File: config.mk
export PLATFORM = ihp-sg13g2
export DESIGN_NAME = frame_timing_gen
export DESIGN_NICKNAME = d
export VERILOG_FILES = /design/src/rtl/frame_timing_gen.sv
export SDC_FILE = /design/constraint.sdc
export NUM_CORES = 1
export LEC_CHECK = 0
export BUFFER_PORTS_ARGS = -buffer_cell sg13g2_buf_2
export CORE_MARGIN = 20
export CORE_UTILIZATION = 23
export DETAILED_ROUTE_END_ITERATION = 7
export SYNTH_ARGS = -nofsm -noshare
export SYNTH_HDL_FRONTEND = slang
export SYNTH_SLANG_ARGS = --single-unit
export TNS_END_PERCENT = 30
File: constraint.sdc
create_clock -name clk -period 2.5 [get_ports clk]
set_clock_uncertainty 0.15 [all_clocks]
set_input_delay 0.5 -clock clk [delete_from_list [all_inputs] [get_ports clk]]
set_output_delay 0.5 -clock clk [all_outputs]
set_load 0.01 [all_outputs]
File: src/rtl/frame_timing_gen.sv
// Video timing and test-pattern source: PPC pixels per clock, configurable porches,
// frame-aligned start/stop, per-frame pattern latch and a completed-frame counter.
module frame_timing_gen #(
   parameter int DW       = 8,
   parameter int PPC      = 1,
   parameter int H_ACTIVE = 1920,
   parameter int H_FP     = 88,
   parameter int H_SYNC   = 44,
   parameter int H_BP     = 148,
   parameter int V_ACTIVE = 1080,
   parameter int V_FP     = 4,
   parameter int V_SYNC   = 5,
   parameter int V_BP     = 36
) (
   input  logic              clk,
   input  logic              rstn,
   input  logic              enable,
   input  logic [1:0]        mode,
   output logic              frame_vs,
   output logic              frame_hs,
   output logic              frame_de,
   output logic [DW*PPC-1:0] frame_data,
   output logic              frame_vsync,
   output logic              frame_hsync,
   output logic [15:0]       frame_cnt,
   output logic              busy
);

   localparam int HT       = (H_ACTIVE + H_FP + H_SYNC + H_BP) / PPC;
   localparam int VT       = V_ACTIVE + V_FP + V_SYNC + V_BP;
   localparam int H_ACT_C  = H_ACTIVE / PPC;
   localparam int H_SYNC_S = (H_ACTIVE + H_FP) / PPC;
   localparam int H_SYNC_E = (H_ACTIVE + H_FP + H_SYNC) / PPC;
   localparam int V_SYNC_S = V_ACTIVE + V_FP;
   localparam int V_SYNC_E = V_ACTIVE + V_FP + V_SYNC;
   localparam int HW       = $clog2(HT + 1);
   localparam int VW       = $clog2(VT + 1);
   // Coordinate widths keep bit 4 addressable for the checkerboard on tiny rasters.
   localparam int XW       = ($clog2(HT * PPC + 1) > 5) ? $clog2(HT * PPC + 1) : 5;
   localparam int YW       = (VW > 5) ? VW : 5;

   typedef enum logic [1:0] {
      IDLE      = 2'd0,
      RUN       = 2'd1,
      STOP_PEND = 2'd2
   } state_t;

   state_t              state, state_nxt;
   logic [HW-1:0]       hcnt, hcnt_nxt;
   logic [VW-1:0]       vcnt, vcnt_nxt;
   logic [1:0]          mode_q, mode_nxt;
   logic [15:0]         cnt_nxt;
   logic                line_last, frame_last;
   logic                run_nxt, vs_nxt, hs_nxt, de_nxt, vsync_nxt, hsync_nxt;
   logic [DW*PPC-1:0]   data_nxt;
   logic [XW-1:0]       px;
   logic [YW-1:0]       py;
   logic [DW-1:0]       pix;

   assign line_last  = (hcnt == HW'(HT - 1));
   assign frame_last = line_last && (vcnt == VW'(VT - 1));

   // Next raster position, state and frame mode; outputs are decoded from these so the
   // registered stream shows the position the counters hold after the edge.
   always_comb begin
      // NOTE: every variable gets a default up front so no path leaves it unassigned,
      // which would otherwise infer a latch.
      state_nxt = state;
      hcnt_nxt  = hcnt;
      vcnt_nxt  = vcnt;
      mode_nxt  = mode_q;
      cnt_nxt   = frame_cnt;
      unique case (state)
         IDLE: begin
            hcnt_nxt = '0;
            vcnt_nxt = '0;
            if (enable) begin
               state_nxt = RUN;
               mode_nxt  = mode;
            end
         end
         RUN, STOP_PEND: begin
            if (frame_last) begin
               hcnt_nxt = '0;
               vcnt_nxt = '0;
               cnt_nxt  = frame_cnt + 16'd1;
               if (enable) begin
                  state_nxt = RUN;
                  mode_nxt  = mode;
               end else begin
                  state_nxt = IDLE;
               end
            end else begin
               state_nxt = enable ? RUN : STOP_PEND;
               if (line_last) begin
                  hcnt_nxt = '0;
                  vcnt_nxt = vcnt + 1'b1;
               end else begin
                  hcnt_nxt = hcnt + 1'b1;
               end
            end
         end
         default: begin
            state_nxt = IDLE;
            hcnt_nxt  = '0;
            vcnt_nxt  = '0;
         end
      endcase
   end

   assign run_nxt   = (state_nxt != IDLE);
   assign vs_nxt    = run_nxt && (vcnt_nxt < VW'(V_ACTIVE));
   assign hs_nxt    = run_nxt && (hcnt_nxt < HW'(H_ACT_C));
   assign de_nxt    = vs_nxt && hs_nxt;
   assign vsync_nxt = run_nxt && (vcnt_nxt >= VW'(V_SYNC_S)) && (vcnt_nxt < VW'(V_SYNC_E));
   assign hsync_nxt = run_nxt && (hcnt_nxt >= HW'(H_SYNC_S)) && (hcnt_nxt < HW'(H_SYNC_E));

   always_comb begin
      data_nxt = '0;
      px       = '0;
      pix      = '0;
      py       = YW'(vcnt_nxt);
      for (int k = 0; k < PPC; k++) begin
         px = XW'(hcnt_nxt) * XW'(PPC) + XW'(k);
         case (mode_nxt)
            2'd0:    pix = DW'(px);
            2'd1:    pix = DW'(py);
            2'd2:    pix = {DW{px[4] ^ py[4]}};
            default: pix = DW'(cnt_nxt);
         endcase
         if (de_nxt) data_nxt[k*DW +: DW] = pix;
      end
   end

   always_ff @(posedge clk or negedge rstn) begin
      if (!rstn) begin
         state       <= IDLE;
         hcnt        <= '0;
         vcnt        <= '0;
         mode_q      <= '0;
         frame_cnt   <= '0;
         frame_vs    <= 1'b0;
         frame_hs    <= 1'b0;
         frame_de    <= 1'b0;
         frame_vsync <= 1'b0;
         frame_hsync <= 1'b0;
         frame_data  <= '0;
         busy        <= 1'b0;
      end else begin
         // NOTE: non-blocking assignments so every register samples pre-edge values.
         state       <= state_nxt;
         hcnt        <= hcnt_nxt;
         vcnt        <= vcnt_nxt;
         mode_q      <= mode_nxt;
         frame_cnt   <= cnt_nxt;
         frame_vs    <= vs_nxt;
         frame_hs    <= hs_nxt;
         frame_de    <= de_nxt;
         frame_vsync <= vsync_nxt;
         frame_hsync <= hsync_nxt;
         frame_data  <= data_nxt;
         busy        <= run_nxt;
      end
   end

endmodule

== Word-level counts from Yosys, hierarchy flattened ==
Cells that the tools add are included.
Word-level totals
  output and inout port bits: 30
  bits in registers: 57
  word-level logic and storage cells: 60
Cells by class
  equality and inequality tests: 6
  reductions and logical operators: 13
  multiplexer cells: 18
  add/subtract/negate cells: 3
  bitwise gates (word level): 1
  $lt $le $gt $ge: 6
Operator list (number)
  two-way mux 12 bit: 3
  two-way mux 11 bit: 3
  two-way mux 8 bit: 3
  case mux 8 bit (3 select lines): 1
  less-than comparator 11 bit (second input constant): 2
  adder 16 x 1 -> 16 bit (second input constant): 1
  adder 12 x 1 -> 12 bit (second input constant): 1
  == test 12 bit (second input constant): 1
  greater-or-equal comparator 12 x 11 -> 1 bit (second input constant): 1
  less-than comparator 12 x 11 -> 1 bit (second input constant): 1
  less-than comparator 12 bit (second input constant): 1
  adder 11 x 1 -> 11 bit (second input constant): 1
  == test 11 bit (second input constant): 1
  greater-or-equal comparator 11 bit (second input constant): 1
  two-way mux 2 bit: 5
  logical AND 1 bit: 8
  case mux 2 bit (2 select lines): 2
  == test 2 x 1 -> 1 bit (second input constant): 2
  == test 2 bit (second input constant): 2
  zero test 2 bit: 2
  AND reduction 2 bit: 1
  nonzero test 2 bit: 1
  OR reduction 2 bit: 1
  two-way mux 1 bit: 1
  XOR 1 bit: 1

== Logic depth before layout (Yosys ltp) ==
Gate-level depths: netlist of run 1.
  depth in word-level cells: 8
  gate-level depth with buffers: 10

== Least setup slack after synthesis of run 1 ==
Ideal clock, no wire load.
  path kind: flip-flop to flip-flop
  from: register hcnt[3]
  to: register frame_cnt[15]
  data arrival time: 1.731 ns
  path buffers: 0
  period minus slack after synthesis: 2.004 ns
  slack: 0.496 ns
  data required time: 2.227 ns
  stages on the path, launching flop included: 8
  cells stage by stage: dfrbpq_1 > or4_1 > nor4_2 > nand4_1 > nor4_2 > and4_1 > nand4_1 > xnor2_1
On the way
  cells in the longest elaborated chain, start to end: 3
RTL lines
  start, declared: line 49  | logic [HW-1:0] hcnt, hcnt_nxt;
  start signal, assigned: line 152  | hcnt <= hcnt_nxt;
  == test 12 bit: line 60  | assign line_last = (hcnt == HW'(HT - 1));
  logical AND 1 bit: line 61  | assign frame_last = line_last && (vcnt == VW'(VT - 1));
  AND reduction 2 bit (no source line)
  end signal, assigned: line 155  | frame_cnt <= cnt_nxt;
  end, declared: line 25  | output logic [15:0] frame_cnt,
Every way passes these cells.
A chain may end at the register's enable or synchronous reset.

== Final worst setup path of run 1 ==
Same ends and word-level chain as after synthesis.

==> run_results.csv, run 1 <==
group,metric,value,unit
layout,final_util,29.1,%
routing,finalWirelength,10.5,mm
hold_path,hold_depth,1,
clock_tree,cts_tree,"built",
hold_path,min_to,"frame_cnt[15]",
power,p_leak,1040,nW
critical_path,worstPathRequired,2.52,ns
layout,layout-drive-gt1-share,15.2,%
synth,avgSynthCellArea,18.0,um2
status,status,"finished, violations left",
place,postPlaceCellArea,5770,um2
die,rows,39,
status,violations,"max-fanout violations",
global_routing,grt_pass1_wl,16.2,mm
critical_path,crit_buf_inv,2,
sta,period_needed,2.24,ns
die,die_y,193,um
layout,final_cell_mix,"57 x dfrbpq_1, 37 x buf_2, 27 x nor2_1, 27 x inv_1, 22 x nand2_1",
global_routing,antenna_found_initial,0,
sta,fmax,0.446,GHz
power,ir_drop,8.95,mV
critical_path,cp_slowest_cell,"or4_1",
layout,nets,368,
routing,wl_metal4,369,um
routing,drtAntennaViolNets,0,
clock_tree,cts.sinks,57,
sta,hold_viol,0,
global_routing,grt_overflow_total,0,
clock_tree,hold_buffers,0,
critical_path,path_delay_family,"simple AND/OR/NAND/NOR gates",
die,dieArea,37200,um2
clock_tree,cts_buffers,17,
clock_tree,postCtsSetupBuffers,0,
sta,drv_fanout,1,
routing,initialDrtViolationCount,156,
clock_tree,cts_max_path_buffers,2,
die,dieWidth,193,um
job,maxCapViolCount,0,
synth,syn-cell-area,5370,um2
layout,diodes,0,
synth,synth_warnings,1,
critical_path,slowest_delay,0.26,ns
routing,wl_metal3,4.67,mm
critical_path,crit_start,"hcnt[3]",
die,pin_count,35,
sta,fin_setup_tns,0,ns
die,core-area,22500,um2
place,io_buffers,34,
global_routing,grtUsageTotal,3.91,%
clock_tree,cts.clk_slew.worst_paths,0.03,ns
routing,drt-metal2-wl,5.49,mm
sta,setup_violations,0,
synth,ys_seq_elements,57,
critical_path,endpoint_kind,"register",
critical_path,r2r_cells,9,
hold_path,hp-class,"register to register",
critical_path,worstSetupStartpointType,"register",
power,power_density,435,nW/um2
critical_path,cp_data_arrival_time,2.26,ns
synth,synth_nets,303,
layout,area_growth,22.1,%
global_routing,grt_max_degree,17,
critical_path,cp_max_fo,8,
routing,dr.pass1.iters,4,
layout,final_area,6560,um2
routing,via_per_inst,6.51,
sta,maxSlewHeadroom,84.0,%
synth,ys_types,28,
die,start_util,23.9,%
critical_path,r2r-start,"hcnt[3]",
synth,syn_inst,298,
critical_path,r2r_end,"frame_cnt[15]",
sta,worst_pin_slew,0.402,ns
place,hpwl,8.15,mm
clock_tree,cts_htree_levels,4,
routing,drc_errors,0,
clock_tree,cts_resized,0,
global_routing,grt_pass1_vias,2443,
routing,vias,2394,
clock_tree,worstSkewPairLatency,0.29,ns
routing,avgRoutedWirePerCell,28.6,um
die,tapCellCount,0,
sta,fin_hold_ws,0.147,ns
place,place.gp.congestion,0.469,
sta,finalMaxSlewViolations,0,
sta,period_share,89.6,%
critical_path,crit_chain,"or4_1 > nor4_2 > buf_1 > buf_2 > nand4_1 > nor4_2 > and4_1 > nand4_1 > xnor2_1",
critical_path,r2r_slack,0.26,ns
sta,rsz0062_at_grt,"false",
synth,yosysSeqAreaShare,52.0,%
clock_tree,root_buffer,"buf_8",
layout,final_common_cell,"dfrbpq_1",
hold_path,worstHoldStart,"frame_cnt[15]",
critical_path,worst-setup-path-type,"register to register",
how the worst max path moves through the flow:
stage                          to  slack, ns  depth (start not counted)
CTS                 frame_cnt[15]       0.26                          9
global route        frame_cnt[15]       0.12                          9
finish              frame_cnt[15]       0.26                          9
floorplan           frame_cnt[15]       0.50                          7
detailed placement  frame_cnt[15]       0.31                          9
global placement    frame_cnt[15]       0.34                          9
logic make-up after synthesis:
group           after synthesis  share of synthesized area [%]
flops                        57                           52.0
mux                           7                           4.59
compound gates               26                           5.07
xor+xnor                     37                           10.0
buf+inv                      31                           3.55
simple gates                140                           24.8
power by group:
group          switching [mW]  internal (mW)
Combinational           0.120          0.110
Sequential             0.0250           1.28
Clock                   0.351          0.963
Total                   0.496           2.36
Yosys cell counts (all sizes together):
cell / instances / area (um2)
nor4: 7 / 98.0
inv: 20 / 109
nor2b: 6 / 54.4
o21ai: 8 / 72.6
nand2: 22 / 160
a221oi: 4 / 58.1
a21oi: 9 / 81.6
nand4: 15 / 163
a21o: 3 / 38.1
and3: 4 / 50.8
and2: 10 / 90.7
and4: 8 / 116
nor3: 9 / 81.6
mux4: 6 / 229
or4: 5 / 72.6
nor2: 27 / 196
a22oi: 2 / 21.7
mux2: 1 / 18.1
nand2b: 2 / 18.1
xor2: 20 / 290
xnor2: 17 / 247
nand3: 19 / 172
nand3b: 1 / 12.7
buf: 11 / 81.6
or2: 5 / 45.4
dfrbpq: 57 / 2790
worst reg2reg max path, stage by stage, from the launching register on:
cell	delay [ns]
dfrbpq_1	0.23
or4_1	0.26
nor4_2	0.17
buf_1	0.19
buf_2	0.15
nand4_1	0.18
nor4_2	0.23
and4_1	0.25
nand4_1	0.17
xnor2_1	0.13
state kept, by name, indices dropped and copies added (netlist names), 2 cells and up:
signal,flops
frame_cnt,16
frame_data,8
hcnt,12
mode_q,2
state,2
vcnt,11
stage by stage:
step	power, mW	worst slack [ns]	cells
after floorplan	1.47	0.496	298
after global placement	1.54	0.339	344
after detailed placement	1.55	0.309	344
after CTS	2.88	0.258	368
after global routing	2.93	0.119	368
final	2.85	0.259	368
layout make-up:
cell class / count / area (um2)
flip-flops and latches: 57 / 2790
multi-input cells: 210 / 2390
repair buffers: 57 / 481
clock buffers: 17 / 749
inverters: 20 / 109
fillers: 1485 / 15900
clock inverters: 7 / 38.1
metal layers:
metal / up-vias / track usage (%) / part of all wire, %
Metal4: 2 / 0 / 3.5
Metal3: 69 / 6.22 / 44
Metal1: 1237 / - / -
Metal2: 1086 / 9.81 / 52
Metal5: - / 0 / 0.038
No activity file was read; power rests on OpenSTA's default activity.
==> run 2, diff against run 1 <==
- RECOVER_POWER: default -> 50
- clock period: 2.5 -> 2.2 ns (I/O delays scaled with it)
==> run 2 against run 1 <==
Effect of this change: the flow still finishes with violations (max-fanout violations); final cell count increased by 2.7%; largest cell class unchanged; core utilization increased by 0.33 points; sequential power increased by 13%; largest power group is now clock; critical endpoint unchanged.
==> run_results.csv, run 2 (same netlist as run 1, synthesis figures left out) <==
group,metric,value,unit
routing,initialDrtViolationCount,135,
sta,period_needed,2.04,ns
clock_tree,hold_buffers,0,
sta,maxSlewHeadroom,85.4,%
sta,hold_viol,0,
layout,instances_no_fill,378,
critical_path,cp_max_fo,7,
clock_tree,cts.sinks,57,
global_routing,antenna_found_initial,0,
power,pwr-share-clk,46.0,%
clock_tree,root_buffer,"buf_8",
routing,dr.pass1.iters,4,
power,switchingPower,0.565,mW
power,seqPwrFrac,45.6,%
critical_path,worst-setup-path-type,"register to register",
layout,largest_reg_flops,16,
hold_path,worstHoldStart,"frame_cnt[15]",
status,violations,"max-fanout violations",
place,io_buffers,34,
sta,drv_fanout,1,
global_routing,grtUsageTotal,3.90,%
critical_path,endpoint_kind,"register",
clock_tree,cts.clk_slew.worst_paths,0.03,ns
die,tapCellCount,0,
power,p_leak,1030,nW
die,pin_count,35,
die,rows,39,
critical_path,worstSetupStartpointType,"register",
critical_path,worstPathRequired,2.22,ns
layout,area_growth,23.5,%
power,p_sw_share,17.4,%
job,maxCapViolCount,0,
sta,rsz0062_at_grt,"false",
global_routing,use_metal4,0,%
layout,layout-drive-gt1-share,11.6,%
layout,multiInputGateArea,2400,um2
layout,nets,378,
die,dieWidth,193,um
routing,drc_errors,0,
die,core-area,22500,um2
global_routing,grt_max_degree,17,
die,die_y,193,um
routing,avgRoutedWirePerCell,27.5,um
clock_tree,cts_buffers,17,
layout,diodes,0,
sta,period_share,92.7,%
place,dp.cells,351,
power,power_density,490,nW/um2
sta,fin_setup_tns,0,ns
global_routing,globalRoutemetal3Util,6.11,%
die,start_util,23.9,%
power,intPower,2.69,mW
global_routing,grt_busiest_layer,"Metal2",
sta,finalMaxSlewViolations,0,
sta,fmax,0.490,GHz
global_routing,grt_pass1_wl,16.2,mm
layout,ff_latch_area,2790,um2
layout,final_common_cell,"dfrbpq_1",
global_routing,grt_pass1_vias,2460,
power,p_comb_share,8.4,%
layout,reg_top3,"frame_cnt: 16 flops, hcnt: 12 flops, vcnt: 11 flops",
sta,worst_pin_slew,0.367,ns
critical_path,r2r-start,"vcnt[3]",
die,dieArea,37200,um2
clock_tree,cts_tree,"built",
clock_tree,cts_htree_levels,4,
critical_path,cp_data_arrival_time,2.06,ns
routing,vias,2411,
power,ir_drop,6.51,mV
place,place.gp.congestion,0.477,
hold_path,hp-class,"register to register",
sta,fin_hold_ws,0.129,ns
layout,final_cell_mix,"57 x dfrbpq_1, 43 x buf_1, 27 x nor2_1, 27 x inv_1, 23 x buf_2",
status,status,"finished, violations left",
clock_tree,cts_max_path_buffers,2,
critical_path,crit_start,"vcnt[3]",
global_routing,grt_overflow_total,0,
place,hpwl,7.97,mm
routing,via_per_inst,6.38,
sta,setup_violations,0,
routing,finalWirelength,10.4,mm
clock_tree,worstSkewPairLatency,0.29,ns
layout,n_fill_cell,1491,
routing,drtAntennaViolNets,0,
global_routing,grtUsagemetal2,9.89,%
layout,regMostFlops,"frame_cnt",
[run 2: layer usage]
layer / wire length [um] / vias up / share of wire, %
Metal5: 0 / - / 0
Metal4: 226 / 0 / 2.2
Metal3: 4660 / 58 / 45
Metal2: 5500 / 1101 / 53
Metal1: - / 1252 / -
[run 2: power groups by stage]
stage               clock, mW  sequential [mW]  combinational (mW)
floorplan                   0             1.49               0.181
global placement            0             1.50               0.272
detailed placement          0             1.50               0.276
CTS                      1.51             1.48               0.277
global route             1.57             1.49               0.300
finish                   1.49             1.48               0.273
[run 2: through the flow]
| stage | instance area, um2 | power (mW) | setup WS, ns | utilization (%) |
|---|---|---|---|---|
| 5_1_grt | 6630 | 3.35 | 0.00367 | 29.5 |
| 2_1_floorplan | 5370 | 1.67 | 0.196 | - |
| 3_5_place_dp | 5830 | 1.77 | 0.102 | 25.9 |
| 6_report | 6630 | 3.25 | 0.160 | 29.5 |
| 3_3_place_gp | 5830 | 1.77 | 0.184 | 25.9 |
| 4_1_cts | 6620 | 3.27 | 0.0939 | 29.4 |
[run 2: worst paths after layout]
kind                            endpoint  slack (ns)  depth (start not counted)
max                        frame_cnt[15]        0.16                          7
max in group asynchronous   frame_cnt[9]        1.12                          3
max reg2reg                frame_cnt[15]        0.16                          7
min in group asynchronous        hcnt[2]        0.28                          1
min                        frame_cnt[15]        0.13                          1
min reg2reg                frame_cnt[15]        0.13                          1
[run 2: critical path, cell delays in order, from the launching register on]
cell,delay [ns]
dfrbpq_1,0.23
nor4_1,0.23
and3_1,0.28
nand4_1,0.24
nor4_2,0.27
and4_1,0.27
nand4_1,0.15
xnor2_1,0.11
[run 2: final cells by class]
cell class	instances	area share, %
flip-flops and latches	57	42.1
multi-input cells	210	36.2
clock buffers	17	11.3
repair buffers	67	8.21
inverters	20	1.64
clock inverters	7	0.575
[run 2: timing repair]
item,in CTS,in global routing
setup buffers,0,3
endpoints found under the hold margin,0,0
gates resized for setup,0,2
endpoints found under the setup margin,0,7
==> run 3, diff against run 2 <==
- CAP_MARGIN: default -> 5
- CTS_BUF_LIST: default -> sg13g2_buf_16
- TNS_END_PERCENT: 30 -> 1
==> run 3 against run 2 <==
Effect of this change: the flow still finishes with violations (max-fanout violations); die area unchanged; core utilization unchanged; first-iteration DRC count fell by 3.0%; total power increased by 0.81%; final area unchanged; maximum frequency increased by 0.25%; highest routed layer is now Metal5; sequential share of layout area did not move; register-to-register slack barely moved.
==> run_results.csv, run 3 (same netlist as run 1, synthesis figures left out) <==
group,metric,value,unit
clock_tree,cts_tree,"built",
routing,avgRoutedWirePerCell,27.4,um
global_routing,grt_overflow_total,0,
status,status,"finished, violations left",
power,intPower,2.71,mW
critical_path,cp_slowest_cell,"or4_1",
power,switchingPower,0.564,mW
sta,worst_pin_slew,0.372,ns
place,hpwl,7.97,mm
routing,initialDrtViolationCount,131,
global_routing,grt_max_degree,17,
layout,area_growth,23.5,%
layout,final_cell_mix,"57 x dfrbpq_1, 55 x buf_1, 27 x nor2_1, 27 x inv_1, 22 x nand2_1",
sta,finalMaxSlewViolations,0,
clock_tree,cts_buffers,17,
die,start_util,23.9,%
power,seqPwrFrac,45.3,%
routing,vias,2439,
global_routing,grt_pass1_wl,16.1,mm
critical_path,worstPathRequired,2.14,ns
place,io_buffers,34,
sta,hold_viol,0,
hold_path,hp-class,"register to register",
routing,drtAntennaViolNets,0,
layout,reg_top3,"frame_cnt: 16 flops, hcnt: 12 flops, vcnt: 11 flops",
sta,maxSlewHeadroom,85.2,%
sta,period_needed,2.04,ns
critical_path,r2r-start,"hcnt[3]",
place,place.gp.congestion,0.477,
die,rows,39,
critical_path,crit_chain,"or4_1 > nor4_2 > buf_2 > buf_1 > a221oi_1 > nor4_1 > inv_1 > buf_8 > buf_1 > mux4_1 > nor2b_1",
clock_tree,cts.clk_slew.worst_paths,0.02,ns
layout,regMostFlops,"frame_cnt",
power,ir_drop,6.80,mV
critical_path,cp_data_arrival_time,1.97,ns
layout,largest_reg_flops,16,
layout,n_fill_cell,1492,
critical_path,r2r_cells,11,
clock_tree,hold_buffers,0,
sta,fin_hold_ws,0.127,ns
critical_path,crit_start,"hcnt[3]",
job,maxCapViolCount,0,
layout,nets,378,
critical_path,worst-setup-path-type,"register to register",
layout,multiInputGateArea,2400,um2
critical_path,worstSetupStartpointType,"register",
die,core-area,22500,um2
sta,fmax,0.491,GHz
sta,fin_setup_tns,0,ns
clock_tree,root_buffer,"buf_16",
critical_path,slowest_delay,0.26,ns
critical_path,cp_common_cell,"buf_1",
power,pwr-share-clk,46.4,%
routing,via_per_inst,6.45,
layout,final_util,29.5,%
status,violations,"max-fanout violations",
power,p_leak,1030,nW
clock_tree,cts_htree_levels,4,
layout,ff_latch_area,2790,um2
die,dieArea,37200,um2
global_routing,antenna_found_initial,0,
sta,setup_violations,0,
clock_tree,worstSkewPairLatency,0.21,ns
critical_path,endpoint_kind,"register",
layout,diodes,0,
power,p_sw_share,17.2,%
critical_path,setup.worst_path.end,"frame_data[3]",
routing,dr.pass1.iters,4,
die,dieWidth,193,um
sta,drv_fanout,1,
global_routing,grtUsageTotal,3.88,%
layout,final_common_cell,"dfrbpq_1",
clock_tree,cts_max_path_buffers,2,
place,dp.cells,351,
die,pin_count,35,
global_routing,grt_pass1_vias,2453,
routing,finalWirelength,10.3,mm
critical_path,r2r_slack,0.16,ns
layout,instances_no_fill,378,
sta,rsz0062_at_grt,"false",
critical_path,cp_max_fo,8,
clock_tree,cts.sinks,57,
power,power_density,494,nW/um2
routing,drc_errors,0,
critical_path,r2r_end,"frame_data[3]",
layout,layout-drive-gt1-share,8.47,%
sta,period_share,92.5,%
die,die_y,193,um
die,tapCellCount,0,
power,p_comb_share,8.3,%
## run 3: changes by cell type in the layout (fill, tap and decap cells not counted)
cell | previous run | this run
buf_1 | 43 | 55
buf_16 | 16 | 17
buf_8 | 2 | 1
buf_2 | 23 | 11
## run 3: worst min path at each step
stage	startpoint	depth (start not counted)	end
finish	frame_cnt[15]	1	frame_cnt[15]
global route	frame_cnt[15]	1	frame_cnt[15]
CTS	frame_cnt[15]	1	frame_cnt[15]
detailed placement	frame_cnt[15]	1	frame_cnt[15]
global placement	frame_cnt[15]	1	frame_cnt[15]
floorplan	frame_cnt[15]	1	frame_cnt[15]
## run 3: area by class of cell
type / instances / share of cell area [%]
repair buffers: 67 / 7.88
clock buffers: 17 / 11.6
clock inverters: 7 / 0.575
flip-flops and latches: 57 / 42.1
inverters: 20 / 1.64
multi-input cells: 210 / 36.2
## run 3: metal layers
metal   GRT usage (%)  routed length (um)  vias to the layer above
Metal1              -                   -                     1252
Metal5              0                  13                        -
Metal3           6.17                4640                       67
Metal4              0                 344                        2
Metal2           9.72                5350                     1118
## run 3: timing repair
action / CTS / global route
setup buffers: 0 / 3
endpoints found under the setup margin: 0 / 7
gates resized for setup: 0 / 2
## run 3: critical path, delay by kind of cell (launching register included)
family	cells	cell delay [ns]
and+or+nand+nor	4	0.73
DFF	1	0.22
buffers and inverters	5	0.59
muxes	1	0.11
AOI/OAI and AO/OA	1	0.10
## run 3: power groups by stage
stage          clock network, mW  registers [mW]  logic, mW
2_1_floorplan                  0            1.49      0.181
3_3_place_gp                   0            1.50      0.272
3_5_place_dp                   0            1.50      0.276
4_1_cts                     1.54            1.49      0.277
5_1_grt                     1.59            1.49      0.299
6_report                    1.52            1.49      0.273
## run 3: stage by stage
step	power (mW)	setup WS, ns	area (um2)
6_report	3.28	0.165	6630
5_1_grt	3.38	0.000462	6630
4_1_cts	3.30	0.0984	6640
3_5_place_dp	1.77	0.102	5830
3_3_place_gp	1.77	0.184	5830
2_1_floorplan	1.67	0.196	5370
